$ cat src/rtl/axil_axis_fifo_pkg.sv
// axil_axis_fifo_pkg: register word addresses and identification constants of the CPU-to-stream FIFO.
package axil_axis_fifo_pkg;
  localparam logic [31:0] PCORE_VERSION = 32'h0001_0069;
  localparam logic [31:0] MAGIC_FIFO = 32'h4649_464F;
  localparam logic [31:0] MAGIC_69 = 32'h6969_6969;
  localparam logic [31:0] REG_VERSION = 32'd0;
  localparam logic [31:0] REG_ID = 32'd1;
  localparam logic [31:0] REG_ZERO = 32'd2;
  localparam logic [31:0] REG_MAGIC = 32'd3;
  localparam logic [31:0] REG_MAGIC2 = 32'd4;
  localparam logic [31:0] REG_LEVEL = 32'd5;
  localparam logic [31:0] REG_STATUS = 32'd6;
  localparam logic [31:0] REG_PUSH = 32'd7;
  localparam logic [31:0] REG_USER = 32'd8;
  localparam logic [31:0] REG_PUSH_LAST = 32'd9;
  localparam logic [31:0] REG_OVF = 32'd10;
  localparam logic [31:0] REG_CTRL = 32'd11;
endpackage

$ cat src/rtl/axil_axis_fifo_axi_lite.sv
// axil_axis_fifo_axi_lite: AXI-lite slave to single-cycle req/ack register port; one transaction per channel in flight.
module axil_axis_fifo_axi_lite #(
  parameter int ADDRESS_WIDTH = 16
) (
  input  logic                     clk_i,
  input  logic                     reset_ni,
  input  logic [ADDRESS_WIDTH-1:0] s_axi_awaddr,
  input  logic                     s_axi_awvalid,
  output logic                     s_axi_awready,
  input  logic [31:0]              s_axi_wdata,
  input  logic [3:0]               s_axi_wstrb,
  input  logic                     s_axi_wvalid,
  output logic                     s_axi_wready,
  output logic [1:0]               s_axi_bresp,
  output logic                     s_axi_bvalid,
  input  logic                     s_axi_bready,
  input  logic [ADDRESS_WIDTH-1:0] s_axi_araddr,
  input  logic                     s_axi_arvalid,
  output logic                     s_axi_arready,
  output logic [31:0]              s_axi_rdata,
  output logic [1:0]               s_axi_rresp,
  output logic                     s_axi_rvalid,
  input  logic                     s_axi_rready,
  output logic                     rreq,
  output logic [ADDRESS_WIDTH-3:0] raddr,
  input  logic [31:0]              rdata,
  input  logic                     rack,
  output logic                     wreq,
  output logic [ADDRESS_WIDTH-3:0] waddr,
  output logic [31:0]              wdata,
  input  logic                     wack
);
  logic wbusy, rbusy, unused;
  assign unused = ^{s_axi_wstrb, s_axi_awaddr[1:0], s_axi_araddr[1:0]};
  assign s_axi_bresp = 2'b00;
  assign s_axi_rresp = 2'b00;
  // ready pulses coincide with req, so the register port sees each access exactly once
  always_ff @(posedge clk_i) begin
    if (!reset_ni) begin
      {s_axi_awready, s_axi_wready, s_axi_bvalid, wreq, wbusy} <= '0;
      {s_axi_arready, s_axi_rvalid, rreq, rbusy} <= '0;
      {waddr, wdata, raddr, s_axi_rdata} <= '0;
    end else begin
      {s_axi_awready, s_axi_wready, wreq} <= '0;
      {s_axi_arready, rreq} <= '0;
      if (!wbusy && s_axi_awvalid && s_axi_wvalid) begin
        {s_axi_awready, s_axi_wready, wreq, wbusy} <= '1;
        waddr <= s_axi_awaddr[ADDRESS_WIDTH-1:2];
        wdata <= s_axi_wdata;
      end
      if (wack) s_axi_bvalid <= 1'b1;
      else if (s_axi_bvalid && s_axi_bready) {s_axi_bvalid, wbusy} <= '0;
      if (!rbusy && s_axi_arvalid) begin
        {s_axi_arready, rreq, rbusy} <= '1;
        raddr <= s_axi_araddr[ADDRESS_WIDTH-1:2];
      end
      if (rack) begin
        s_axi_rvalid <= 1'b1;
        s_axi_rdata <= rdata;
      end else if (s_axi_rvalid && s_axi_rready) {s_axi_rvalid, rbusy} <= '0;
    end
  end
endmodule

$ cat src/rtl/axil_axis_fifo.sv
// axil_axis_fifo: CPU-to-stream FIFO; AXI-lite pushes words, registered AXI-stream output stage drains them.
module axil_axis_fifo
  import axil_axis_fifo_pkg::*;
#(
  parameter int ID = 0,
  parameter int DATA_WIDTH = 16,
  parameter int FIFO_LEN = 8,
  parameter int USER_WIDTH = 1,
  parameter int ADDRESS_WIDTH = 16
) (
  input  logic                     clk_i,
  input  logic                     reset_ni,
  input  logic                     clear_i,
  output logic [DATA_WIDTH-1:0]    m_axis_out_tdata,
  output logic [USER_WIDTH-1:0]    m_axis_out_tuser,
  output logic                     m_axis_out_tlast,
  output logic                     m_axis_out_tvalid,
  input  logic                     m_axis_out_tready,
  input  logic [ADDRESS_WIDTH-1:0] s_axi_awaddr,
  input  logic                     s_axi_awvalid,
  output logic                     s_axi_awready,
  input  logic [31:0]              s_axi_wdata,
  input  logic [3:0]               s_axi_wstrb,
  input  logic                     s_axi_wvalid,
  output logic                     s_axi_wready,
  output logic [1:0]               s_axi_bresp,
  output logic                     s_axi_bvalid,
  input  logic                     s_axi_bready,
  input  logic [ADDRESS_WIDTH-1:0] s_axi_araddr,
  input  logic                     s_axi_arvalid,
  output logic                     s_axi_arready,
  output logic [31:0]              s_axi_rdata,
  output logic [1:0]               s_axi_rresp,
  output logic                     s_axi_rvalid,
  input  logic                     s_axi_rready
);
  localparam int PW = $clog2(FIFO_LEN) + 1;
  localparam int MW = USER_WIDTH + 1 + DATA_WIDTH;
  localparam int AW = ADDRESS_WIDTH - 2;
  logic rreq, wreq, rack, wack, full, empty, flush, push_req, push, load, mem_empty, unused_w;
  logic [AW-1:0] raddr, waddr;
  logic [31:0] rdata, wdata, rmux, ra, wa, ovf;
  logic [MW-1:0] mem [FIFO_LEN];
  logic [PW-1:0] wr_ptr, rd_ptr, level;
  logic [USER_WIDTH-1:0] user_q;
  axil_axis_fifo_axi_lite #(.ADDRESS_WIDTH(ADDRESS_WIDTH)) u_axil (
    .clk_i(clk_i), .reset_ni(reset_ni),
    .s_axi_awaddr(s_axi_awaddr), .s_axi_awvalid(s_axi_awvalid), .s_axi_awready(s_axi_awready),
    .s_axi_wdata(s_axi_wdata), .s_axi_wstrb(s_axi_wstrb), .s_axi_wvalid(s_axi_wvalid), .s_axi_wready(s_axi_wready),
    .s_axi_bresp(s_axi_bresp), .s_axi_bvalid(s_axi_bvalid), .s_axi_bready(s_axi_bready),
    .s_axi_araddr(s_axi_araddr), .s_axi_arvalid(s_axi_arvalid), .s_axi_arready(s_axi_arready),
    .s_axi_rdata(s_axi_rdata), .s_axi_rresp(s_axi_rresp), .s_axi_rvalid(s_axi_rvalid), .s_axi_rready(s_axi_rready),
    .rreq(rreq), .raddr(raddr), .rdata(rdata), .rack(rack),
    .wreq(wreq), .waddr(waddr), .wdata(wdata), .wack(wack)
  );
  assign unused_w = ^wdata;
  assign ra = 32'(raddr);
  assign wa = 32'(waddr);
  // level includes the word parked in the output register
  assign level = wr_ptr - rd_ptr + PW'(m_axis_out_tvalid);
  assign full = level == PW'(FIFO_LEN);
  assign empty = level == '0;
  assign mem_empty = wr_ptr == rd_ptr;
  assign flush = clear_i || (wreq && wa == REG_CTRL && wdata[0]);
  assign push_req = wreq && (wa == REG_PUSH || wa == REG_PUSH_LAST) && !flush;
  assign push = push_req && !full;
  assign load = (!m_axis_out_tvalid || m_axis_out_tready) && !mem_empty;
  always_comb begin
    rmux = '0;
    case (ra)
      REG_VERSION: rmux = PCORE_VERSION;
      REG_ID:      rmux = 32'(ID);
      REG_ZERO:    rmux = '0;
      REG_MAGIC:   rmux = MAGIC_FIFO;
      REG_MAGIC2:  rmux = MAGIC_69;
      REG_LEVEL:   rmux = 32'(level);
      REG_STATUS:  rmux = {30'b0, empty, full};
      REG_USER:    rmux = 32'(user_q);
      REG_OVF:     rmux = ovf;
      default:     rmux = '0;
    endcase
  end
  always_ff @(posedge clk_i)
    if (push) mem[wr_ptr[PW-2:0]] <= {user_q, wa == REG_PUSH_LAST, wdata[DATA_WIDTH-1:0]};
  always_ff @(posedge clk_i) begin
    if (!reset_ni) begin
      {wr_ptr, rd_ptr, user_q, ovf, rack, wack, rdata} <= '0;
      {m_axis_out_tvalid, m_axis_out_tdata, m_axis_out_tuser, m_axis_out_tlast} <= '0;
    end else begin
      rack <= rreq;
      wack <= wreq;
      if (rreq) rdata <= rmux;
      if (wreq && wa == REG_USER) user_q <= wdata[USER_WIDTH-1:0];
      if (wreq && wa == REG_OVF) ovf <= '0;
      else if (push_req && full && ovf != '1) ovf <= ovf + 32'd1;
      if (flush) begin
        {wr_ptr, rd_ptr} <= '0;
        {m_axis_out_tvalid, m_axis_out_tdata, m_axis_out_tuser, m_axis_out_tlast} <= '0;
      end else begin
        if (push) wr_ptr <= wr_ptr + PW'(1);
        if (load) begin
          {m_axis_out_tuser, m_axis_out_tlast, m_axis_out_tdata} <= mem[rd_ptr[PW-2:0]];
          m_axis_out_tvalid <= 1'b1;
          rd_ptr <= rd_ptr + PW'(1);
        end else if (m_axis_out_tready) m_axis_out_tvalid <= 1'b0;
      end
    end
  end
endmodule

$ cat config.mk
export PLATFORM = ihp-sg13g2
export DESIGN_NAME = axil_axis_fifo
export DESIGN_NICKNAME = d
export VERILOG_FILES = /design/src/rtl/axil_axis_fifo_pkg.sv /design/src/rtl/axil_axis_fifo_axi_lite.sv /design/src/rtl/axil_axis_fifo.sv
export SDC_FILE = /design/constraint.sdc
export NUM_CORES = 1
export LEC_CHECK = 0
export ABC_CLOCK_PERIOD_IN_PS = 4850
export BUFFER_PORTS_ARGS = -buffer_cell sg13g2_buf_2
export CORE_ASPECT_RATIO = 2
export CORE_MARGIN = 18
export CORE_UTILIZATION = 64
export CTS_CLUSTER_DIAMETER = 30
export DETAILED_ROUTE_END_ITERATION = 6
export HOLD_SLACK_MARGIN = 0.05
export PLACE_DENSITY = 0.89
export SYNTH_ARGS = -nofsm -noshare
export SYNTH_HDL_FRONTEND = slang
export SYNTH_SLANG_ARGS = --single-unit
$ cat constraint.sdc
create_clock -name clk_i -period 4.85 [get_ports clk_i]
set_input_delay 0.97 -clock clk_i [delete_from_list [all_inputs] [get_ports clk_i]]
set_output_delay 0.97 -clock clk_i [all_outputs]
set_load 0.01 [all_outputs]
# --- Yosys cells after proc, flatten, opt, wreduce, memory -nomap -nowiden ---
# Memory sizes are Yosys's and may differ from the RTL's. A register that Yosys moved wholly into a read port is not among the register bits.
# Cells that the tools add are included.
totals:
  wordCells: 87
  inputBits: 77
  ff_bits: 158
  ram_bits: 144
  n_memories: 1
  output_inout_bits: 60
op_classes:
  n_reduce_logical: 31
  n_bitwise: 1
  muxes: 17
  add_sub_neg: 5
  n_eq_ne: 14
mem_list:
  columns: ["memory", "depth", "word_bits", "rd", "rd_clocked_by_memory_dff", "write_ports", "line_no", "text"]
  rows:
  - ["mem", 8, 18, 1, 1, 1, "axil_axis_fifo.sv:43", "logic [MW-1:0] mem [FIFO_LEN];"]
ops:
  columns: ["operator", "n"]
  rows:
  - ["one-hot mux 32 bit (7 select lines)", 1]
  - ["== test 14 x 4 -> 1 bit, second input constant", 6]
  - ["== test 14 x 3 -> 1 bit, second input constant", 4]
  - ["adder 32 x 1 -> 32 bit, second input constant", 1]
  - ["logical NOT 32 bit", 1]
  - ["!= test 32 bit, second input constant", 1]
  - ["two-way mux 1 bit", 16]
  - ["logical AND 1 bit", 15]
  - ["== test 14 x 2 -> 1 bit, second input constant", 1]
  - ["adder 4 x 1 -> 4 bit, second input constant", 2]
  - ["logical NOT 1 bit", 6]
  - ["nonzero test 2 bit", 3]
  - ["adder 4 x 1 -> 4 bit", 1]
  - ["== test 4 bit", 1]
  - ["== test 4 bit, second input constant", 1]
  - ["logical NOT 4 bit", 1]
  - ["OR reduction 2 bit", 2]
  - ["subtractor 4 bit", 1]
  - ["logical OR 1 bit", 3]
  - ["inverter 1 bit", 1]

# --- Longest topological paths before layout ---
# Gate-level depths: netlist (run 1).
depth:
  ltp_word: 9
  depth_mapped: 13
  depth_no_buf: 7

# --- Modules after synthesis ---
# A second synthesis (run 1) with hierarchy kept.
unflattened:
  cells_unflattened: 1495
  area_unflattened_um2: 29864.9
by_module_without_submodules:
  columns: ["module", "instances", "cells_per_inst", "seq_area_each_um2", "area_each_um2"]
  rows:
  - ["axil_axis_fifo", 1, 1057, 11659.3, 22008.5]
  - ["axil_axis_fifo_axi_lite", 1, 438, 4800.9, 7856.4]

# --- Least setup slack after synthesis (run 1) ---
# No wires, ideal clock.
synth_path:
  path_kind: "input to register"
  startpoint: "in clear_i"
  endpoint: "reg ovf[16]"
  stages: 6
  path_buffers: 2
  arrival_time_ns: 1.954
  slack_ns: 2.775
  required_time_ns: 4.728
  setup_time_ns: 0.122
  cell_sequence: "or4_1 > buf_2 > or4_1 > buf_1 > nor4_1 > mux2_1"
synth_via:
  elab_chain_len: 5
synth_lines:
  columns: ["item", "line_no", "text"]
  rows:
  - ["start, declared", "axil_axis_fifo.sv:13", "input logic clear_i,"]
  - ["logical OR 1 bit", "axil_axis_fifo.sv:64", "assign flush = clear_i || (wreq && wa == REG_CTRL && wdata[0]);"]
  - ["logical NOT 1 bit", "axil_axis_fifo.sv:65", "assign push_req = wreq && (wa == REG_PUSH || wa == REG_PUSH_LAST) && !flush;"]
  - ["logical AND 1 bit", "axil_axis_fifo.sv:65", null]
  - ["logical AND 1 bit (2 in a row)", "axil_axis_fifo.sv:95", "else if (push_req && full && ovf != '1) ovf <= ovf + 32'd1;"]
  - ["end signal, assigned", "axil_axis_fifo.sv:95", null]
  - ["end, declared", "axil_axis_fifo.sv:42", "logic [31:0] rdata, wdata, rmux, ra, wa, ovf;"]
# Every way passes these cells.
# A chain may end at the register's enable or synchronous reset.

# --- Final worst setup path (run 1) ---
layout_path:
  startpoint: "reg wr_ptr[0]"
  endpoint: "mem mem[0][6] (netlist bit)"
layout_via:
  elab_chain_len: 7
layout_lines:
  columns: ["item", "line_no", "text"]
  rows:
  - ["start, declared", "axil_axis_fifo.sv:44", "logic [PW-1:0] wr_ptr, rd_ptr, level;"]
  - ["start signal, assigned", "axil_axis_fifo.sv:100", "if (push) wr_ptr <= wr_ptr + PW'(1);"]
  - ["subtractor 4 bit", "axil_axis_fifo.sv:60", "assign level = wr_ptr - rd_ptr + PW'(m_axis_out_tvalid);"]
  - ["adder 4 x 1 -> 4 bit", "axil_axis_fifo.sv:60", null]
  - ["== test 4 bit", "axil_axis_fifo.sv:61", "assign full = level == PW'(FIFO_LEN);"]
  - ["logical NOT 1 bit", "axil_axis_fifo.sv:66", "assign push = push_req && !full;"]
  - ["logical AND 1 bit", "axil_axis_fifo.sv:66", null]
  - ["two-way mux 1 bit", "axil_axis_fifo.sv:84", "if (push) mem[wr_ptr[PW-2:0]] <= {user_q, wa == REG_PUSH_LAST, wdata[DATA_WIDTH-1:0]};"]
  - ["two-way mux 1 bit (implied by the code)", "axil_axis_fifo.sv:84", null]
  - ["end, declared", "axil_axis_fifo.sv:43", null]
# Parallel ways exist; a longest one is shown, timed or not.

==> metrics.yaml, run 1 <==
run_status:
  status: "finished clean"
finish:
  syn2layout_area_growth_pct: 20.8
  most-common-layout-cells: "dfrbpq_1 (320), tiehi (320), mux2_1 (165)"
  fill_cells: 1529
  multiInputGateArea_um2: 10700
  drive_gt1_frac: 0.0999
  final_nets: 1954
  diodes: 0
  ff_latch_area_um2: 15700
global_route:
  antenna_found_initial: 0
  grt_pass1_vias: 11523
  grt_max_degree: 9
  grt.overflow.total: 0
  track_usage: 0.121
  grt_pass1_wl_mm: 85.1
synthesis:
  postSynthAreaPerCell_um2: 20.0
  yosysTopAreaCellShare: 0.561
  netlist_instances: 1394
  synth_area_leader_cell: "dfrbpq_1"
  synth_area_leaders: "dfrbpq_1 (56%), mux2_1 (11%), mux4_1 (4.9%)"
  ys_ff_latch: 320
  syn_area_um2: 27900
  ys_seq_area_frac: 0.561
  yosys.cell_types.count: 35
  yosysWarnings: 1
die:
  tap_cells: 0
  fp.dieW_um: 184
  start_util: 0.651
  dieHeight_um: 331
  die-area_um2: 60900
  core_area_um2: 42900
  rows: 77
  pin_count: 137
sta:
  fin_setup_tns_ps: 0
  slew_viol_final: 0
  rsz0062_at_grt: "no"
  fin_hold_ws_ps: 304
  clock_skew_ps: 7.19
  worst_slack_ps: 2100
  min_period_ps: 2750
  finalSetupViolCount: 0
  worst_slew_margin_rel: 0.753
  hold_viol_final: 0
  drv_fanout: 0
  tightest_slew_ps: 620
  fin_crit_sh: 0.567
  max_freq_ghz: 0.364
cts:
  clock_latency_ps: 270
  cts_setup_buffers: 0
  cts_buffers: 57
  cts_tree: "done"
  cts.sinks: 320
  root_buffer: "buf_16"
  cts_hold_repair.buffers: 0
  clock_path_buffers: 3
  cts_resized: 0
  clkTransAtPathRegs_ps: 30
  htreeDepth: 3
flow_run:
  cap_viol_max_count: 0
route:
  drt-pass1-iter-count: 5
  viasPerCell: 6.28
  wl_mm: 55.3
  wl_per_cell_um: 29.1
  wl_metal3_mm: 18.0
  vias: 11947
  wl_metal2_mm: 33.5
  ant_nets: 0
  dr_wl_metal4_mm: 3.76
  drt_iter0_markers: 909
  drc: 0
  top_layer: "Metal5"
setup_path:
  crit_type: "reg2reg"
  critPathArrivalTime_ps: 2890
  cp.required_ps: 4990
  critical_path.slowest_cell: "nor4_2"
  path_buf_inv: 3
  path_delay_family: "buffers and inverters"
  slowest_delay_ps: 460
  path_cells: "buf_1 > xor2_1 > a21oi_1 > o21ai_1 > a221oi_1 > nor4_2 > buf_1 > or4_1 > buf_1 > mux2_1"
  path_max_fanout: 8
  crit_top_cell: "buf_1"
  endpoint_kind: "register"
  start_kind: "register"
place:
  dp_slack_ps: 2090
  gp_congestion: 0.525
  portBuffers: 108
  dpl.hpwl_mm: 40.2
min_path:
  hold_class: "reg2reg"
power:
  ir_drop_mv: 3.72
  p_per_area_nw_per_um2: 192
  p_leak_nw: 822
==> path summary, 6_finish.rpt <==
| path | start | to | slack, ps | cells after the start |
|---|---|---|---|---|
| worst min register to register | u_axil.wdata[7]$_SDFFE_PN0P_ | u_axil.wdata[7]$_SDFFE_PN0P_ | 300 | 2 |
| worst max register to register | wr_ptr[0]$_SDFFE_PP0P_ | mem[0][6]$_DFFE_PP_ | 2100 | 10 |
| worst max-delay path | wr_ptr[0]$_SDFFE_PP0P_ | mem[0][6]$_DFFE_PP_ | 2100 | 10 |
| worst min-delay path | u_axil.wdata[7]$_SDFFE_PN0P_ | u_axil.wdata[7]$_SDFFE_PN0P_ | 300 | 2 |
==> area by class of cell <==
type | instances | area share
sequential | 320 | 0.465
multi-input combinational | 901 | 0.317
clock buffer | 64 | 0.0816
tie | 324 | 0.0697
timing repair buffer | 245 | 0.0585
inverter | 28 | 0.00452
clock inverter | 19 | 0.00403
==> metrics by stage <==
step                      instance area [um2]  power [W]  cells   util
after floorplan                         30300    0.00375   1716      -
after global placement                  30800    0.00380   1818  0.719
after detailed placement                30800    0.00380   1818  0.719
after CTS                               33700    0.00647   1901  0.786
after global routing                    33700    0.00660   1901  0.786
final                                   33700    0.00648   1901  0.786
==> state kept, by name (all words and copies together), names as in the netlist, 4 cells and up <==
signal              cells
mem                   144
ovf                    32
rdata                  32
u_axil.s_axi_rdata     32
m_axis_out_tdata       16
u_axil.wdata           16
u_axil.raddr           14
u_axil.waddr           14
rd_ptr                  4
wr_ptr                  4
==> worst reg2reg max path, stage delays in order (launching register included) <==
cell and delay, ps:
dfrbpq_1 260, buf_1 220, xor2_1 160, a21oi_1 120
o21ai_1 130, a221oi_1 250, nor4_2 460, buf_1 260
or4_1 210, buf_1 300, mux2_1 240
==> report_power, final <==
part	internal [W]	total, W	switching, W
Sequential	0.00362	0.00363	0.0000151
Clock	0.00183	0.00269	0.000860
Combinational	0.0000460	0.000156	0.000110
==> logic make-up after synthesis <==
group	Yosys count	synth area share
compound gates	228	0.0755
xor+xnor	12	0.00624
buf+inv	171	0.0554
flops	320	0.561
mux	201	0.156
other cells	2	0.000520
simple gates	460	0.145
==> synth_stat cells <==
library cell and number:
o21ai_1 89, nor4_1 15, or4_1 5, and4_1 6
buf_16 2, xor2_1 7, inv_1 28, buf_2 14
mux2_1 165, nand2b_1 60, and2_1 24, xnor2_1 5
buf_8 12, a221oi_1 6, dfrbpq_1 320, nor2b_1 10
and3_1 4, nand2_2 2, or3_1 16, buf_4 8
nor2_1 76, mux4_1 36, nand3_1 51, a21o_1 1
nand3b_1 3, buf_1 107, nand4_1 19, tielo 1
a22oi_1 2, nor4_2 4, nor3_1 18, nand2_1 142
or2_1 5, a21oi_1 130, tiehi 1
==> layer usage <==
| layer | global-route usage | up-vias |
|---|---|---|
| Metal5 | 0 | - |
| Metal4 | 0.00631 | 2 |
| Metal3 | 0.135 | 509 |
| Metal2 | 0.366 | 5634 |
| Metal1 | - | 5802 |
Power figures use the tool's default switching activity.
==> run 2: changes to the inputs <==
Settings changed: ABC_CLOCK_PERIOD_IN_PS 4850 to 2600, CORE_UTILIZATION 64 to 59, PLACE_DENSITY 0.89 to 0.83.
Clock period 4.85 ns to 2.6 ns, I/O delays scaled along.
==> metrics.yaml, run 2 (synthesis gave the netlist of run 1 again) <==
global_route:
  grt_max_degree: 9
  antenna_found_initial: 0
  grt_pass1_wl_mm: 83.1
  grt_pass1_vias: 11647
  grt.overflow.total: 0
  track_usage: 0.110
run_status:
  status: "finished clean"
route:
  wl_mm: 53.6
  drt_iter0_markers: 680
  wl_per_cell_um: 27.7
  wl_metal3_mm: 18.4
  drc: 0
  dr_wl_metal4_mm: 3.30
  ant_nets: 0
  top_layer: "Metal5"
  drt-pass1-iter-count: 4
  wl_metal2_mm: 31.8
  vias: 11588
  viasPerCell: 6.00
flow_run:
  cap_viol_max_count: 0
place:
  gp_congestion: 0.515
  dpl.hpwl_mm: 39.8
  portBuffers: 108
  placed_area_um2: 31000
sta:
  min_period_ps: 2360
  fin_setup_tns_ps: 0
  hold_viol_final: 0
  rsz0062_at_grt: "no"
  finalSetupViolCount: 0
  drv_fanout: 0
  slew_viol_final: 0
  fin_crit_sh: 0.907
  max_freq_ghz: 0.424
  clock_skew_ps: 8.99
  worst_slew_margin_rel: 0.820
  tightest_slew_ps: 450
cts:
  cts_hold_repair.buffers: 0
  cts_buffers: 59
  clkTransAtPathRegs_ps: 20
  cts_resized: 0
  cts.sinks: 320
  htreeDepth: 3
  cts_tree: "done"
  clock_latency_ps: 280
  clock_path_buffers: 3
  root_buffer: "buf_16"
  cts_setup_buffers: 0
setup_path:
  start_kind: "register"
  path_max_fanout: 8
  endpoint_kind: "register"
  r2r_start: "wr_ptr[0]$_SDFFE_PP0P_"
  worstSetupStartpoint: "wr_ptr[0]$_SDFFE_PP0P_"
  crit_type: "reg2reg"
  cp.required_ps: 2740
  critPathArrivalTime_ps: 2500
power:
  p_leak_nw: 1030
  total_power_w: 0.0127
  p_per_area_nw_per_um2: 370
  ir_drop_mv: 6.88
die:
  start_util: 0.596
  fp.dieW_um: 190
  tap_cells: 0
  dieHeight_um: 344
  core_area_um2: 46900
  die-area_um2: 65200
  rows: 81
  pin_count: 137
finish:
  largest_reg_flops: 144
  fill_cells: 1871
  design_area_um2: 34400
  final_nets: 1970
  diodes: 0
  syn2layout_area_growth_pct: 23.1
  drive_gt1_frac: 0.113
  most-common-layout-cells: "dfrbpq_1 (320), tiehi (320), mux2_1 (165)"
min_path:
  hold_class: "reg2reg"
  hp-start: "wack$_SDFF_PN0_"
## run 2: cell count changes in the layout (fill, tap and decap cells not counted), moves of 3 or more
cell    delta
buf_8      -3
buf_4      +6
buf_2      +9
inv_2      +4
buf_16    +11
inv_1      +3
## run 2: power by group
| part | switching [W] | total, W | internal (W) |
|---|---|---|---|
| registers | 0.0000269 | 0.00677 | 0.00675 |
| logic | 0.000199 | 0.000285 | 0.0000864 |
| clock network | 0.00172 | 0.00565 | 0.00393 |
## run 2: routing by layer
metal	global-route usage	up-vias
Metal3	0.130	387
Metal5	0	-
Metal2	0.325	5341
Metal1	-	5858
Metal4	0.0102	2
## run 2: path summary, 6_finish.rpt
check                                     end  slack (ps)  cells past startpoint
max reg2reg               ovf[3]$_SDFFE_PP0P_         240                     12
max                       ovf[3]$_SDFFE_PP0P_         240                     12
min          u_axil.s_axi_bvalid$_SDFFE_PN0P_         300                      2
min reg2reg  u_axil.s_axi_bvalid$_SDFFE_PN0P_         300                      2
## run 2: final cells by class
cell class	count	area (um2)	area share
Clock buffer	71	3160	0.0918
Multi-Input combinational cell	901	10700	0.311
Inverter	28	152	0.00443
Sequential cell	320	15700	0.456
Tie cell	324	2350	0.0684
Clock inverter	28	203	0.00591
Timing Repair Buffer	259	2150	0.0626
## run 2: through the flow
stage,utilization,setup slack [ps],cells,hold WS (ps)
floorplan,-,949,1716,262
global placement,0.662,450,1832,272
detailed placement,0.662,349,1832,281
CTS,0.733,302,1931,284
global route,0.733,107,1931,312
finish,0.733,241,1931,297
## run 2: worst max-delay path: stages (launching register included)
cell and delay, ps:
dfrbpq_1 210, buf_1 200, buf_1 160, and2_1 140, nand3_1 190, a21oi_1 130, a221oi_1 140, or4_1 270
buf_1 210, buf_1 170, buf_1 170, or3_1 170, a21oi_1 90
==> run 3: changes to the inputs <==
Settings changed: ABC_AREA from default to 1, CORE_MARGIN 18 to default.
==> metrics.yaml, run 3 <==
run_status:
  status: "finished clean"
finish:
  drive_gt1_frac: 0.110
  syn2layout_area_growth_pct: 26.7
  final_nets: 2291
  final_core_util: 0.759
  largest_reg_flops: 144
  diodes: 0
  most-common-layout-cells: "dfrbpq_1 (320), tiehi (320), nand2_1 (273)"
global_route:
  grt_pass1_vias: 12213
  antenna_found_initial: 0
  grt.overflow.total: 0
  track_usage: 0.121
  grt_max_degree: 9
  grt_pass1_wl_mm: 87.0
power:
  p_leak_nw: 904
  internal-power_w: 0.0110
  clockPowerShare: 0.446
  p_per_area_nw_per_um2: 379
  switching_share: 0.153
  ir_drop_mv: 5.29
  power_frac_seq: 0.527
  power_switching_w: 0.00198
  combPwrFrac: 0.026
sta:
  fin_crit_sh: 0.944
  worst_slew_margin_rel: 0.808
  drv_fanout: 0
  tightest_slew_ps: 482
  hold_viol_final: 0
  max_freq_ghz: 0.408
  min_period_ps: 2450
  finalSetupViolCount: 0
  clock_skew_ps: 4.13
  fin_hold_ws_ps: 271
  slew_viol_final: 0
route:
  viasPerCell: 5.94
  wl_per_cell_um: 25.5
  vias: 13363
  drt-pass1-iter-count: 5
  drc: 0
  ant_nets: 0
  drt_iter0_markers: 1242
  wl_mm: 57.4
synthesis:
  yosys.cell_types.count: 33
  synth_area_leaders: "dfrbpq_1 (58%), o21ai_1 (8.3%), nand2_1 (7.4%)"
  yosysMostFrequentCell: "dfrbpq_1"
  syn_area_um2: 27000
  yosysTopAreaCellShare: 0.581
  synth_area_leader_cell: "dfrbpq_1"
  ys_ff_latch: 320
  synthFlopType: "dfrbpq_1"
  synthTopCellsByCount: "dfrbpq_1 (320), nand2_1 (276), o21ai_1 (246)"
  ys_seq_area_frac: 0.581
  postSynthAreaPerCell_um2: 16.4
  yosysWarnings: 1
  netlist_instances: 1647
setup_path:
  cp.required_ps: 2760
  path_max_fanout: 8
  critPathArrivalTime_ps: 2620
  crit_type: "reg2reg"
  endpoint_kind: "register"
  start_kind: "register"
cts:
  cts_tree: "done"
  htreeDepth: 3
  clkTransAtPathRegs_ps: 20
  cts.sinks: 320
  root_buffer: "buf_16"
  cts_hold_repair.buffers: 0
  clock_path_buffers: 3
  cts_buffers: 59
  clock_latency_ps: 280
die:
  tap_cells: 0
  pin_count: 137
  dieHeight_um: 337
  start_util: 0.599
  core_area_um2: 45000
  die-area_um2: 62800
  fp.dieW_um: 186
  rows: 79
place:
  portBuffers: 108
  dpl.hpwl_mm: 44.1
  gp_congestion: 0.505
min_path:
  hold_class: "reg2reg"
flow_run:
  cap_viol_max_count: 0
## run 3: worst paths after layout
path,slack (ps),end,depth (start not counted),from
worst max-delay path,150,ovf[23]$_SDFFE_PP0P_,17,ovf[2]$_SDFFE_PP0P_
worst min-delay path,270,u_axil.rreq$_SDFF_PN0_,1,u_axil.rbusy$_SDFF_PN0_
worst max register to register,150,ovf[23]$_SDFFE_PP0P_,17,ovf[2]$_SDFFE_PP0P_
worst min register to register,270,u_axil.rreq$_SDFF_PN0_,1,u_axil.rbusy$_SDFF_PN0_
## run 3: critical path, stage by stage (launching register included)
cell and delay (ps):
dfrbpq_1 220, inv_2 60, nor3_2 140, nand4_1 150, buf_4 130, nor3_2 120
nand4_1 220, nor3_2 190, nand4_1 150, buf_4 110, nor3_2 110, nand4_1 120
buf_4 130, buf_1 150, nand2_1 140, nor2b_1 70, nor2b_1 80, nor2_1 50
## run 3: layout make-up
type / instances / area [um2]
clock buffer: 76 / 3290
clock inverter: 21 / 136
fill: 1886 / 10800
inverter: 152 / 835
multi-input combinational: 1053 / 9380
sequential: 320 / 15700
tie: 324 / 2350
timing repair buffer: 304 / 2500
## run 3: metrics by stage
step / worst slack, ps / cells / power, W / TNS, ps / area, um2
after floorplan: 765 / 1969 / 0.00707 / 0 / 29300
after global placement: 241 / 2142 / 0.00719 / 0 / 30600
after detailed placement: 140 / 2142 / 0.00721 / 0 / 30600
after CTS: 72.6 / 2239 / 0.0130 / 0 / 34000
after global routing: -5.24 / 2250 / 0.0132 / -5.24 / 34200
final: 147 / 2250 / 0.0129 / 0 / 34200
## run 3: routing by layer
layer	wire (um)	global-route usage	vias up	part of all wire
Metal1	-	-	6577	-
Metal2	33800	0.367	6079	0.59
Metal3	17400	0.125	701	0.30
Metal4	6100	0.0178	6	0.11
Metal5	15	0	-	0.00026
## run 3: power groups by stage
| stage | registers, W | clock network, W | logic [W] |
|---|---|---|---|
| floorplan | 0.00688 | 0 | 0.000198 |
| global placement | 0.00688 | 0 | 0.000315 |
| detailed placement | 0.00688 | 0 | 0.000326 |
| CTS | 0.00683 | 0.00580 | 0.000330 |
| global route | 0.00683 | 0.00598 | 0.000386 |
| finish | 0.00683 | 0.00578 | 0.000340 |
## run 3: cells by family (layout without fill, tap and decap cells)
logic type / Yosys count / after routing / synth area share
muxes: 6 / 6 / 0.00404
and+or+nand+nor: 593 / 593 / 0.181
buffers and inverters: 272 / 553 / 0.0705
DFF: 320 / 320 / 0.581
xor gates and xnor gates: 12 / 12 / 0.00646
other: 2 / 324 / 0.000538
AOI/OAI and AO/OA: 442 / 442 / 0.156
## run 3: repair_timing
item	in CTS	in global routing
endpoints found under the setup margin	0	58
setup buffers	0	11
gates resized for setup	0	3
